<file path="config.mk">
export PLATFORM = ihp-sg13g2
export DESIGN_NAME = load_store_unit
export DESIGN_NICKNAME = d
export VERILOG_FILES = /design/src/rtl/load_store_unit.sv
export SDC_FILE = /design/constraint.sdc
export NUM_CORES = 1
export LEC_CHECK = 0
export BUFFER_PORTS_ARGS = -buffer_cell sg13g2_buf_4
export CAP_MARGIN = 20
export CORE_MARGIN = 30
export CORE_UTILIZATION = 40
export CTS_BUF_LIST = sg13g2_buf_4
export DETAILED_ROUTE_END_ITERATION = 6
export PLACE_DENSITY = 0.65
export SKIP_CTS_REPAIR_TIMING = 1
export SYNTH_ARGS = -nofsm -noshare
export SYNTH_HDL_FRONTEND = slang
export SYNTH_SLANG_ARGS = --single-unit
</file>
<file path="constraint.sdc">
create_clock -name clk -period 1.15 [get_ports clk]
set_input_delay 0.23 -clock clk [delete_from_list [all_inputs] [get_ports clk]]
set_output_delay 0.23 -clock clk [all_outputs]
set_load 0.1 [all_outputs]
</file>
<file path="src/rtl/load_store_unit.sv">
// load_store_unit: CPU load/store unit with alignment checks, lane steering, load extension and bus timeout
module load_store_unit #(
  parameter int DATA_WIDTH = 32,
  parameter int ADDR_WIDTH = 32,
  parameter int TIMEOUT    = 16
) (
  input  logic                    clk,
  input  logic                    rst,
  input  logic                    req_valid,
  output logic                    req_ready,
  input  logic                    req_we,
  input  logic [2:0]              req_size,
  input  logic [ADDR_WIDTH-1:0]   req_addr,
  input  logic [DATA_WIDTH-1:0]   req_wdata,
  output logic                    resp_valid,
  output logic [DATA_WIDTH-1:0]   resp_rdata,
  output logic                    resp_err,
  output logic                    busy,
  output logic                    mem_valid,
  input  logic                    mem_ready,
  output logic                    mem_we,
  output logic [ADDR_WIDTH-1:0]   mem_addr,
  output logic [DATA_WIDTH/8-1:0] mem_be,
  output logic [DATA_WIDTH-1:0]   mem_wdata,
  input  logic                    mem_rvalid,
  input  logic [DATA_WIDTH-1:0]   mem_rdata
);
  localparam int NB = DATA_WIDTH / 8;
  localparam int OW = $clog2(NB);
  localparam int CW = $clog2(TIMEOUT + 1);
  typedef enum logic [1:0] {IDLE, REQ, WAIT, RESP} state_t;
  state_t                state_q, state_d;
  logic                  we_q, we_d, err_q, err_d;
  logic [2:0]            size_q, size_d;
  logic [ADDR_WIDTH-1:0] addr_q, addr_d;
  logic [DATA_WIDTH-1:0] wdata_q, wdata_d, rdata_q, rdata_d;
  logic [CW-1:0]         cnt_q, cnt_d;
  logic                  misaligned, illegal;
  logic [OW-1:0]         off;
  logic [NB-1:0]         size_mask;
  logic [DATA_WIDTH-1:0] shifted, load_fmt;
  assign misaligned = req_size[1:0] == 2'd0 ? 1'b0 :
                      req_size[1:0] == 2'd1 ? req_addr[0] :
                      req_size[1:0] == 2'd2 ? |req_addr[1:0] : |req_addr[2:0];
  assign illegal = req_size == 3'b111 || misaligned ||
                   (DATA_WIDTH == 32 && (req_size == 3'b011 || req_size == 3'b110));
  assign off       = addr_q[OW-1:0];
  assign size_mask = NB'(size_q[1:0] == 2'd0 ? 8'h01 : size_q[1:0] == 2'd1 ? 8'h03 :
                         size_q[1:0] == 2'd2 ? 8'h0F : 8'hFF);
  assign shifted   = mem_rdata >> {off, 3'b000};
  assign load_fmt  = size_q == 3'b000 ? DATA_WIDTH'($signed(shifted[7:0])) :
                     size_q == 3'b100 ? DATA_WIDTH'(shifted[7:0]) :
                     size_q == 3'b001 ? DATA_WIDTH'($signed(shifted[15:0])) :
                     size_q == 3'b101 ? DATA_WIDTH'(shifted[15:0]) :
                     size_q == 3'b010 ? DATA_WIDTH'($signed(shifted[31:0])) :
                     size_q == 3'b110 ? DATA_WIDTH'(shifted[31:0]) : shifted;
  assign req_ready  = state_q == IDLE;
  assign busy       = state_q != IDLE;
  assign mem_valid  = state_q == REQ;
  assign mem_we     = mem_valid & we_q;
  assign mem_addr   = mem_valid ? {addr_q[ADDR_WIDTH-1:OW], OW'(0)} : '0;
  assign mem_be     = mem_valid ? size_mask << off : '0;
  assign mem_wdata  = !mem_valid ? '0 :
                      size_q[1:0] == 2'd0 ? {NB{wdata_q[7:0]}} :
                      size_q[1:0] == 2'd1 ? {(NB/2){wdata_q[15:0]}} :
                      size_q[1:0] == 2'd2 ? {(NB/4){wdata_q[31:0]}} : wdata_q;
  assign resp_valid = state_q == RESP;
  assign resp_rdata = resp_valid ? rdata_q : '0;
  assign resp_err   = resp_valid & err_q;
  // Next-state: accept/reject in IDLE, bus handshake in REQ, data or timeout in WAIT
  always_comb begin
    state_d = state_q;
    we_d    = we_q;
    size_d  = size_q;
    addr_d  = addr_q;
    wdata_d = wdata_q;
    cnt_d   = cnt_q;
    rdata_d = rdata_q;
    err_d   = err_q;
    case (state_q)
      IDLE: if (req_valid) begin
        we_d    = req_we;
        size_d  = req_size;
        addr_d  = req_addr;
        wdata_d = req_wdata;
        err_d   = illegal;
        rdata_d = '0;
        cnt_d   = '0;
        state_d = illegal ? RESP : REQ;
      end
      REQ: if (mem_ready) begin
        cnt_d   = '0;
        state_d = we_q ? RESP : WAIT;
      end
      WAIT: if (mem_rvalid) begin
        rdata_d = load_fmt;
        state_d = RESP;
      end else begin
        cnt_d = cnt_q + 1'b1;
        if (cnt_q == CW'(TIMEOUT - 1)) begin
          err_d   = 1'b1;
          rdata_d = '0;
          state_d = RESP;
        end
      end
      RESP: state_d = IDLE;
    endcase
  end
  // State and latched request registers; reset abandons any access in flight
  always_ff @(posedge clk or negedge rst) begin
    if (!rst) begin
      state_q <= IDLE;
      we_q    <= 1'b0;
      size_q  <= '0;
      addr_q  <= '0;
      wdata_q <= '0;
      cnt_q   <= '0;
      rdata_q <= '0;
      err_q   <= 1'b0;
    end else begin
      state_q <= state_d;
      we_q    <= we_d;
      size_q  <= size_d;
      addr_q  <= addr_d;
      wdata_q <= wdata_d;
      cnt_q   <= cnt_d;
      rdata_q <= rdata_d;
      err_q   <= err_d;
    end
  end
endmodule

</file>
# Word-level counts from Yosys, hierarchy flattened
# Index checks and enable logic that the tools add are counted.
dict set report totals {
  reg_bits 108
  memories 0
  out_inout_bits 106
  ram_bits 0
  mem_bits_ro 0
  latch_bits 0
  in_bits 105
  elab_cells 82
}
dict set report classes {
  n_eq_ne 18
  addsub 1
  reduce_logical 17
  n_bitwise 2
  mul 0
  shifts 2
  mux 34
  div 0
  magnitude_cmp 0
}
# cell count
set ops {}
lappend ops {{two-way mux 32 bit} 12}
lappend ops {{case mux 32 bit (2 select lines)} 1}
lappend ops {{right shift 32 x 5 -> 32 bit} 1}
lappend ops {{two-way mux 5 bit} 3}
lappend ops {{case mux 5 bit (3 select lines)} 1}
lappend ops {{equality test 3 bit, second input constant} 4}
lappend ops {{two-way mux 4 bit} 3}
lappend ops {{two-way mux 2 bit} 5}
lappend ops {{case mux 2 bit (4 select lines)} 1}
lappend ops {{AND reduction 4 bit} 2}
lappend ops {{two-way mux 1 bit} 7}
lappend ops {{equality test 2 x 1 -> 1 bit, second input constant} 3}
lappend ops {{equality test 2 bit, second input constant} 3}
lappend ops {{zero test 2 bit} 3}
lappend ops {{inequality test 2 bit, second input constant} 3}
lappend ops {{AND reduction 3 bit} 2}
lappend ops {{adder 5 x 1 -> 5 bit, second input constant} 1}
lappend ops {{equality test 5 x 4 -> 1 bit, second input constant} 1}
lappend ops {{nonzero test 2 bit} 2}
lappend ops {{left shift 4 x 2 -> 4 bit} 1}
lappend ops {{equality test 3 x 1 -> 1 bit, second input constant} 1}
lappend ops {{equality test 3 x 2 -> 1 bit, second input constant} 1}
lappend ops {{zero test 3 bit} 1}
lappend ops {{logical OR 1 bit} 3}
lappend ops {{other kinds (8)} 9}

# Depth between registers and ports, before layout
# Gate-level depths: netlist (run 1).
dict set report logic_depth {
  ltp_word 9
  mapped_depth 8
  mapped_depth_nobuf 5
}

# Least setup slack after synthesis (run 1)
# OpenSTA, ideal clock, no wires.
dict set report synth_timing {
  path_kind {register to output}
  start {register addr_q[1]}
  end {output mem_be[2]}
  setup_slack_ns -0.706
  path_buffers 3
  arrival_ns 1.626
  stages_incl_launch_ff 6
  cell_sequence {dfrbpq_1 -> buf_4 -> buf_2 -> buf_2 -> nor2_1 -> a221oi_1}
}
dict set report synth_via {
  elab_chain_len 2
}
# element line
set synth_rtl {}
lappend synth_rtl {{start, declared} 35} ;# logic [ADDR_WIDTH-1:0] addr_q, addr_d;
lappend synth_rtl {{start signal, assigned} 124} ;# addr_q <= addr_d;
lappend synth_rtl {{left shift 4 x 2 -> 4 bit} 62} ;# assign mem_be = mem_valid ? size_mask << off : '0;
lappend synth_rtl {{two-way mux 4 bit} 62}
lappend synth_rtl {{end, declared} 23} ;# output logic [DATA_WIDTH/8-1:0] mem_be,
# No other way between the ends.

# Worst setup path in the final report (run 1)
dict set report layout_timing {
  start {register size_q[0]}
  end {output mem_wdata[9]}
}
dict set report layout_via {
  elab_chain_len 3
}
# element line
set layout_rtl {}
lappend layout_rtl {{start, declared} 34} ;# logic [2:0] size_q, size_d;
lappend layout_rtl {{start signal, assigned} 123} ;# size_q <= size_d;
lappend layout_rtl {{zero test 2 bit} 64} ;# size_q[1:0] == 2'd0 ? {NB{wdata_q[7:0]}} :
lappend layout_rtl {{two-way mux 32 bit} 64}
lappend layout_rtl {{two-way mux 32 bit} 63} ;# assign mem_wdata = !mem_valid ? '0 :
lappend layout_rtl {{end, declared} 24} ;# output logic [DATA_WIDTH-1:0] mem_wdata,
# No other way between the ends.

==> summary.md, run 1 <==
| Metric | Value |
|---|---|
| Average size of a mapped cell | `17.65 sq um` |
| Synth top area cells | `dfrbpq_1 (50%), mux2_1 (16%), and2_1 (7.3%)` |
| CP startpoint kind | `flop` |
| Synth top cells by count | `dfrbpq_1 (108), mux2_1 (92), and2_1 (85), nand2_1 (81), a21oi_1 (56)` |
| Nets | `1012` |
| Sink Count | `108` |
| Number of max-fanout violations in the final report | `1` |
| WL/cell | `34.53 um` |
| CP max FO | `6` |
| Initial core utilization | `40.17%` |
| Max-slew violations | `0` |
| Tmin final | `1.354 ns` |
| DP Area | `14470 sq um` |
| # rows | `43` |
| Clock Path Buffers | `2` |
| Failing checks | `fanout limit, setup timing` |
| Final hold violation count | `0` |
| Hold_ws | `0.1041 ns` |
| CTS tree | `built` |
| Leak pwr | `778.8 nW` |
| Period utilization | `117.7%` |
| Cell area power density | `1404 nW/um^2` |
| Fmax | `0.7388 GHz` |
| Final setup viols | `184` |
| Final worst slack | `-0.2035 ns` |
| Largest net degree at the start of global routing | `17` |
| Chip width | `223.0 um` |
| Layout cell share with drive strength beyond 1 | `49.24%` |
| Io pins | `211` |
| Cell variety after synth | `30` |
| Number of antenna violations at the first check in global routing | `0` |
| Final ANT Viol Nets | `0` |
| Layout Skew | `0.01052 ns` |
| Yosys top cell area share | `49.80%` |
| TritonRoute pass-1 iters | `4` |
| Post-synthesis simple-gate area fraction | `15.93%` |
| Die Span Y | `223.0 um` |
| DRC | `0` |
| Global route overflow | `0` |
| Crit Path Class | `reg -> out` |
| H-Tree Depth | `4` |
| XOR/XNOR Fraction of Synth Area | `0%` |
| Post-layout util | `67.43%` |
| Fillers | `1161` |
| N_diodes | `0` |
| VDD IR max | `22280 uV` |
| Clock transition at the registers of the reported paths | `0.06 ns` |
| R2R setup slack | `-0.09 ns` |
| DP Worst Slack | `-0.01602 ns` |
| Register area share after synthesis | `49.80%` |
| Design Area, Final | `17830 sq um` |
| Max-Cap Viols | `0` |
| # Taps | `0` |
| Worst Path Arrival | `1.12 ns` |
| Cts bufs inserted | `17` |
| Core Area | `26450 sq um` |
| Status | `complete, but fails checks` |
| Post-synthesis cell area | `10630 sq um` |
| Clock root buffer master | `buf_4` |
| Avg Vias per Cell | `5.842` |
| Class of the worst hold path | `in -> reg` |
| Hpwl dp | `25380 um` |
| Drt initial violations | `281` |
| CP Data Required Time | `0.92 ns` |
| Proportion of synthesized area in mux cells | `16.07%` |
| Top_reg_cell synth | `dfrbpq_1` |
| Worst-Margin Slew | `0.2438 ns` |
| CP endpoint kind | `output port` |
| Layout Area Growth over Synthesis | `67.84%` |
| Largest family of logic cells by synthesized area | `multiplexers` |
| Relative slew slack | `90.28%` |
| YS warnings | `1` |
| TNS Setup | `-20.10 ns` |
| Complex-gate fraction of the synthesized area | `11.48%` |
| RePlAce Congestion | `0.6059` |
| Total Wirelength | `31770 um` |
| Port bufs | `208` |
| DIE AREA | `49720 sq um` |
| DR vias | `5375` |
| RSZ-0062 raised after global routing | `yes` |
| Post-Synthesis Cells | `602` |
| First-pass GRT wire length | `42590 um` |
| GRT Total Usage | `7.863%` |
| Most frequent cell after synthesis | `dfrbpq_1` |
| Vias in the first global route | `5588` |
| Area leader, netlist | `dfrbpq_1` |
| Worst skew pair latency | `0.30 ns` |
| Number of synthesized register bits | `108` |
[routing by layer]
layer   global-route usage [%]  part of all wire [%]  vias up  wire, um
Metal5                       0                 0.091        -        29
Metal4                 0.05350                   1.8        4       568
Metal3                   13.88                    47      129     14920
Metal2                   17.90                    51     2478     16240
Metal1                       -                     -     2764         -
[where the power goes]
part / switching [mW] / total, mW / internal, mW
Clock: 0.858 / 1.44 / 0.582
Combinational: 7.87 / 15.3 / 7.45
Sequential: 0.819 / 8.28 / 7.46
[cell families after synthesis]
kind of cell           Yosys count
flip-flops                     108
AO/OA/AOI/OAI                  127
multiplexers                    93
buffers and inverters           72
AND/OR/NAND/NOR                201
other                            1
[stage by stage]
stage	total power [mW]	cells
floorplan	16.70	603
global route	26.05	920
CTS	21.08	900
finish	25.04	920
detailed placement	19.66	868
global placement	19.49	868
[path summary, 6_finish.rpt]
kind,start,endpoint,cells after the start
worst max-delay path,size_q[0],mem_wdata[9],6
worst min-delay path,mem_ready,state_q[1],3
worst max register to register,state_q[1],addr_q[27],10
worst min register to register,rdata_q[17],rdata_q[17],2
max in group asynchronous,rst,rdata_q[18],3
min in group asynchronous,rst,addr_q[9],1
[cell usage in the layout (no fill, tap or decap), drive strengths merged]
cell / n
a21oi: 57
buf: 352
a22oi: 25
nand2b: 3
and2: 85
nand4: 2
mux4: 1
nor4: 2
tielo: 2
nor2: 11
nand3: 1
or3: 1
o21ai: 41
nor2b: 7
a21o: 2
nand3b: 2
nor3: 4
inv: 37
mux2: 92
or2: 2
nand2: 81
dfrbpq: 108
a221oi: 2
[area by class of cell]
type / instances / area [sq um] / share of cell area (%)
repair buffers: 335 / 7027 / 39.40
flip-flops and latches: 108 / 5303 / 29.74
multi-input cells: 421 / 5013 / 28.11
clock buffers: 17 / 246.8 / 1.384
inverters: 22 / 147.0 / 0.8241
clock inverters: 15 / 81.65 / 0.4578
tie cells: 2 / 14.52 / 0.08139
[flip-flops by register name (all words and copies together), names as in the netlist]
register and count:
addr_q 32, cnt_q 5, err_q 1, rdata_q 32, size_q 3, state_q 2, wdata_q 32, we_q 1
[worst max-delay path, cell delays in order (launching register included)]
cell and delay, ns:
dfrbpq_2 0.22, buf_1 0.08, nor2_2 0.09, buf_8 0.11, nand2_1 0.07, a21oi_2 0.10, buf_8 0.13
Note: power is estimated with default switching activity, not from simulation.
==> run 2: changes to the inputs <==
--- a/config.mk
+++ b/config.mk
@@ -12,6 +12,7 @@
 export CTS_BUF_LIST = sg13g2_buf_4
 export DETAILED_ROUTE_END_ITERATION = 6
 export PLACE_DENSITY = 0.65
+export RECOVER_POWER = 25
 export SKIP_CTS_REPAIR_TIMING = 1
 export SYNTH_ARGS = -nofsm -noshare
 export SYNTH_HDL_FRONTEND = slang
==> summary.md, run 2 (synthesis results as in run 1) <==
| Metric | Value |
|---|---|
| GRT busiest layer | `Metal2` |
| Fmax | `0.7394 GHz (about the same)` |
| Nets | `1012 (unchanged)` |
| Most frequent cells in the layout | `buf_4 (130), dfrbpq_1 (101), buf_8 (96)` |
| CP max FO | `6 (unchanged)` |
| Number of antenna violations at the first check in global routing | `0 (unchanged)` |
| Clock transition at the registers of the reported paths | `0.06 ns (about the same)` |
| Most common cell after layout, fill and taps aside | `buf_4` |
| Largest net degree at the start of global routing | `17 (unchanged)` |
| DR vias | `5361 (-0.26%)` |
| Layout cell share with drive strength beyond 1 | `48.59% (-0.65 points)` |
| Clock Path Buffers | `2 (unchanged)` |
| GR Util Metal2 | `17.90% (unchanged)` |
| Max-slew violations | `0 (unchanged)` |
| Die Span Y | `223.0 um (unchanged)` |
| CTS tree | `built` |
| Global route overflow | `0 (unchanged)` |
| Largest registers | `addr_q x32, rdata_q x32, wdata_q x32` |
| DIE AREA | `49720 sq um (unchanged)` |
| Final ANT Viol Nets | `0 (unchanged)` |
| Max-Cap Viols | `0 (unchanged)` |
| Wl on Metal2 | `16310 um (+0.41%)` |
| Chip width | `223.0 um (unchanged)` |
| TNS Setup | `-20.25 ns (-0.1571 ns)` |
| Hpwl dp | `25380 um (unchanged)` |
| Worst Path Arrival | `1.12 ns (about the same)` |
| CP startpoint kind | `flop` |
| Metal3 routed WL | `14940 um (+0.11%)` |
| Routing usage on Metal4 | `0.05350% (unchanged)` |
| Class of the worst hold path | `in -> reg` |
| # rows | `43 (unchanged)` |
| # Taps | `0 (unchanged)` |
| Leak pwr | `779.1 nW (about the same)` |
| Tmin final | `1.352 ns (-0.001160 ns)` |
| Vias in the first global route | `5588 (unchanged)` |
| Layout Skew | `0.01052 ns (-0.000004200 ns)` |
| H-Tree Depth | `4 (unchanged)` |
| Final setup viols | `184 (unchanged)` |
| Layout Area Growth over Synthesis | `67.50%` |
| DRC | `0 (unchanged)` |
| WL/cell | `34.52 um (about the same)` |
| Relative slew slack | `90.29% (about the same)` |
| GRT Total Usage | `7.863% (unchanged)` |
| Failing checks | `fanout limit, setup timing` |
| Initial core utilization | `40.17% (unchanged)` |
| Port bufs | `208 (unchanged)` |
| VDD IR max | `22310 uV (+0.10%)` |
| Total Wirelength | `31760 um (about the same)` |
| Status | `complete, but fails checks` |
| DP Worst Slack | `-0.01602 ns (unchanged)` |
| Metal4 wire len | `499 um (-12%)` |
| CP endpoint kind | `output port` |
| Final hold violation count | `0 (unchanged)` |
| Core Area | `26450 sq um (unchanged)` |
| Drt initial violations | `259 (-7.8%)` |
| Sink Count | `108 (unchanged)` |
| Worst-Margin Slew | `0.2436 ns (-0.0002024 ns)` |
| Crit Path Class | `reg -> out` |
| GR Util Metal3 | `13.88% (unchanged)` |
| Avg Vias per Cell | `5.827 (-0.26%)` |
| TritonRoute pass-1 iters | `4 (unchanged)` |
| CP Data Required Time | `0.92 ns (about the same)` |
| Clock root buffer master | `buf_4` |
| RePlAce Congestion | `0.6059 (unchanged)` |
| N_diodes | `0 (unchanged)` |
| Final worst slack | `-0.2024 ns (+0.001160 ns)` |
| Worst skew pair latency | `0.31 ns (about the same)` |
| First-pass GRT wire length | `42590 um (unchanged)` |
| Io pins | `211 (unchanged)` |
| Number of max-fanout violations in the final report | `1 (unchanged)` |
| RSZ-0062 raised after global routing | `yes` |
| Period utilization | `117.6% (about the same)` |
| Cell area power density | `1407 nW/um^2 (+0.22%)` |
| Cts bufs inserted | `17 (unchanged)` |
| Fillers | `1167 (+0.52%)` |
[run 2: worst paths after layout]
| kind | start | to | cells after the start | slack (ns) |
|---|---|---|---|---|
| worst max-delay path | size_q[0] | mem_wdata[9] | 6 | -0.20 |
| worst min-delay path | mem_ready | state_q[1] | 3 | 0.10 |
| worst max register to register | state_q[1] | addr_q[27] | 10 | -0.09 |
| worst min register to register | rdata_q[17] | rdata_q[17] | 2 | 0.29 |
| max in group asynchronous | rst | rdata_q[18] | 3 | 0.42 |
| min in group asynchronous | rst | addr_q[9] | 1 | 0.20 |
[run 2: area by class of cell]
| cell class | instances | area [sq um] | share of cell area [%] |
|---|---|---|---|
| inverters | 22 | 147.0 | 0.8258 |
| flip-flops and latches | 108 | 5303 | 29.80 |
| clock inverters | 15 | 81.65 | 0.4588 |
| clock buffers | 17 | 246.8 | 1.386 |
| multi-input cells | 421 | 5013 | 28.17 |
| repair buffers | 335 | 6991 | 39.28 |
| tie cells | 2 | 14.52 | 0.08156 |
[run 2: power by group]
part | total (mW) | internal, mW | switching (mW)
combinational | 15.3 | 7.44 | 7.88
sequential | 8.28 | 7.46 | 0.822
clock | 1.44 | 0.582 | 0.858
[run 2: layer usage]
| layer | up-vias | share of wire, % |
|---|---|---|
| Metal5 | - | 0.013 |
| Metal4 | 2 | 1.6 |
| Metal3 | 106 | 47 |
| Metal2 | 2487 | 51 |
| Metal1 | 2766 | - |
[run 2: worst max-delay path, stage by stage, from the launching register on]
cell and delay [ns]:
dfrbpq_2 0.22, buf_1 0.08, nor2_2 0.09, buf_8 0.11, nand2_1 0.07, a21oi_2 0.10, buf_8 0.13
[run 2: through the flow]
stage	instance area, sq um	cells	hold WS [ns]	power, mW	util (%)
finish	17800	920	0.1027	25.04	67.29
global placement	14470	868	0.2760	19.49	54.72
detailed placement	14470	868	0.2779	19.66	54.72
floorplan	11190	603	0.2614	16.70	-
CTS	14800	900	0.08717	21.08	55.96
global route	17800	920	0.05998	26.05	67.29
==> run 3: changes to the inputs <==
--- a/config.mk
+++ b/config.mk
@@ -7,11 +7,11 @@
 export LEC_CHECK = 0
 export BUFFER_PORTS_ARGS = -buffer_cell sg13g2_buf_4
 export CAP_MARGIN = 20
-export CORE_MARGIN = 30
+export CORE_MARGIN = 25
 export CORE_UTILIZATION = 40
 export CTS_BUF_LIST = sg13g2_buf_4
 export DETAILED_ROUTE_END_ITERATION = 6
-export PLACE_DENSITY = 0.65
+export PLACE_DENSITY = 0.61
 export RECOVER_POWER = 25
 export SKIP_CTS_REPAIR_TIMING = 1
 export SYNTH_ARGS = -nofsm -noshare
==> summary.md, run 3 (synthesis results as in run 1) <==
| Metric | Value |
|---|---|
| Chip width | `213.0 um (-4.5%)` |
| Worst Path Arrival | `1.11 ns (about the same)` |
| WL/cell | `32.71 um (-5.2%)` |
| Status | `complete, but fails checks` |
| Layout Skew | `0.008685 ns (-0.001831 ns)` |
| Hpwl dp | `24860 um (-2.0%)` |
| CP Data Required Time | `0.92 ns (about the same)` |
| Vias in the first global route | `5747 (+2.8%)` |
| # Taps | `0 (unchanged)` |
| Largest registers | `addr_q x32, rdata_q x32, wdata_q x32` |
| RePlAce Congestion | `0.5978 (-1.3%)` |
| Final hold violation count | `0 (unchanged)` |
| Sink Count | `108 (unchanged)` |
| VDD IR max | `31200 uV (+40%)` |
| Most common cell after layout, fill and taps aside | `buf_4` |
| Final worst slack | `-0.1887 ns (+0.01373 ns)` |
| Core Area | `25760 sq um (-2.6%)` |
| Crit-path leading delay family | `buffers and inverters` |
| Crit Path Class | `reg -> out` |
| Cts bufs inserted | `17 (unchanged)` |
| Max-Cap Viols | `0 (unchanged)` |
| Failing checks | `fanout limit, setup timing` |
| TNS Setup | `-14.21 ns (+6.039 ns)` |
| CP max stage cell | `dfrbpq_2` |
| Class of the worst hold path | `in -> reg` |
| DP Worst Slack | `-0.05795 ns (-0.04193 ns)` |
| Leak pwr | `753.0 nW (-3.4%)` |
| Worst path bufs/invs | `5 (+2)` |
| Final setup viols | `126 (-32%)` |
| TritonRoute pass-1 iters | `4 (unchanged)` |
| Nets | `1020 (+0.79%)` |
| Initial core utilization | `41.25% (+1.1 points)` |
| DIE AREA | `45360 sq um (-8.8%)` |
| Total Wirelength | `30360 um (-4.4%)` |
| Die Span Y | `213.0 um (-4.5%)` |
| CP endpoint kind | `output port` |
| # rows | `42 (-2.3%)` |
| Layout cell share with drive strength beyond 1 | `45.04% (-3.5 points)` |
| Clock transition at the registers of the reported paths | `0.05 ns (about the same)` |
| Largest net degree at the start of global routing | `17 (unchanged)` |
| Number of max-fanout violations in the final report | `1 (unchanged)` |
| DRC | `0 (unchanged)` |
| Fmax | `0.7470 GHz (+1.0%)` |
| CP peak stage delay | `0.21 ns (about the same)` |
| Hold_ws | `0.1092 ns (+0.006474 ns)` |
| Number of antenna violations at the first check in global routing | `0 (unchanged)` |
| Wl on Metal2 | `14660 um (-10%)` |
| Drt initial violations | `326 (+26%)` |
| Clock root buffer master | `buf_4` |
| N_diodes | `0 (unchanged)` |
| Worst-Margin Slew | `0.2286 ns (-0.01500 ns)` |
| H-Tree Depth | `4 (unchanged)` |
| CTS tree | `built` |
| Port bufs | `208 (unchanged)` |
| Period utilization | `116.4% (-1.2 points)` |
| Layout Area Growth over Synthesis | `60.11%` |
| Final ANT Viol Nets | `0 (unchanged)` |
| Io pins | `211 (unchanged)` |
| Tmin final | `1.339 ns (-0.01373 ns)` |
| R2R setup slack | `-0.10 ns (about the same)` |
| Max-slew violations | `0 (unchanged)` |
| Cell area power density | `1412 nW/um^2 (+0.35%)` |
| Metal4 wire len | `1208 um (+140%)` |
| Most frequent cells in the layout | `buf_4 (139), buf_8 (108), dfrbpq_1 (102)` |
| First-pass GRT wire length | `42410 um (-0.42%)` |
| Clock Path Buffers | `2 (unchanged)` |
| RSZ-0062 raised after global routing | `yes` |
| CP Cell Sequence | `inv_2 > nand2_2 > buf_8 > buf_16 > buf_16 > a21oi_2 > buf_8` |
| CP startpoint kind | `flop` |
| CP max FO | `6 (unchanged)` |
| Worst skew pair latency | `0.30 ns (about the same)` |
| Avg Vias per Cell | `5.890 (+1.1%)` |
| DR vias | `5466 (+2.0%)` |
| Metal3 routed WL | `14490 um (-3.0%)` |
| Global route overflow | `0 (unchanged)` |
| Fillers | `1199 (+2.7%)` |
| GRT Total Usage | `8.438% (+0.58 points)` |
| Relative slew slack | `90.88% (+0.60 points)` |
## run 3: cell count changes in the layout (fill, tap and decap cells not counted), moves of 2 or more
cell / before / now
buf_8: 96 / 108
buf_16: 56 / 29
nand2_1: 55 / 70
nand2_2: 26 / 11
buf_4: 130 / 139
inv_4: 2 / 0
buf_1: 49 / 67
buf_2: 21 / 16
## run 3: worst paths after layout
check / start / end / cells past startpoint
max in group asynchronous: rst / addr_q[24] / 4
min in group asynchronous: rst / addr_q[10] / 2
max: state_q[1] / mem_wdata[28] / 7
max reg2reg: addr_q[0] / rdata_q[27] / 6
min: mem_ready / state_q[1] / 3
min reg2reg: rdata_q[26] / rdata_q[26] / 2
## run 3: per-stage QoR
| step | cells | instance area, sq um | total power, mW | utilization (%) |
|---|---|---|---|---|
| 2_1_floorplan | 603 | 11190 | 16.70 | - |
| 4_1_cts | 911 | 14870 | 21.15 | 57.75 |
| 5_1_grt | 928 | 17010 | 25.04 | 66.05 |
| 3_5_place_dp | 879 | 14550 | 19.71 | 56.47 |
| 3_3_place_gp | 878 | 14540 | 19.56 | 56.45 |
| 6_report | 928 | 17010 | 24.02 | 66.05 |
## run 3: final cells by class
class	instances	area [sq um]	share of cell area [%]
clock buffers	17	246.8	1.451
clock inverters	15	81.65	0.4799
inverters	22	137.9	0.8106
multi-input cells	421	4948	29.08
flip-flops and latches	108	5302	31.16
tie cells	2	14.52	0.08532
repair buffers	343	6281	36.92
## run 3: metal layers
metal	global-route usage (%)	up-vias	part of all wire (%)
Metal1	-	2767	-
Metal2	19.08	2553	48
Metal3	14.89	146	48
Metal4	0.1939	0	4.0
Metal5	0	-	0
## run 3: worst min-delay path, delay by kind of cell
kind | cells | cell delay, ns
AOI/OAI and AO/OA | 1 | 0.04
buffers and inverters | 1 | 0.06
and+or+nand+nor | 1 | 0.03
## run 3: where the power goes
part	total [mW]	internal [mW]	switching, mW
Combinational	14.4	6.66	7.70
Clock	1.43	0.582	0.844
Sequential	8.23	7.46	0.774
Total	24.0	14.7	9.32
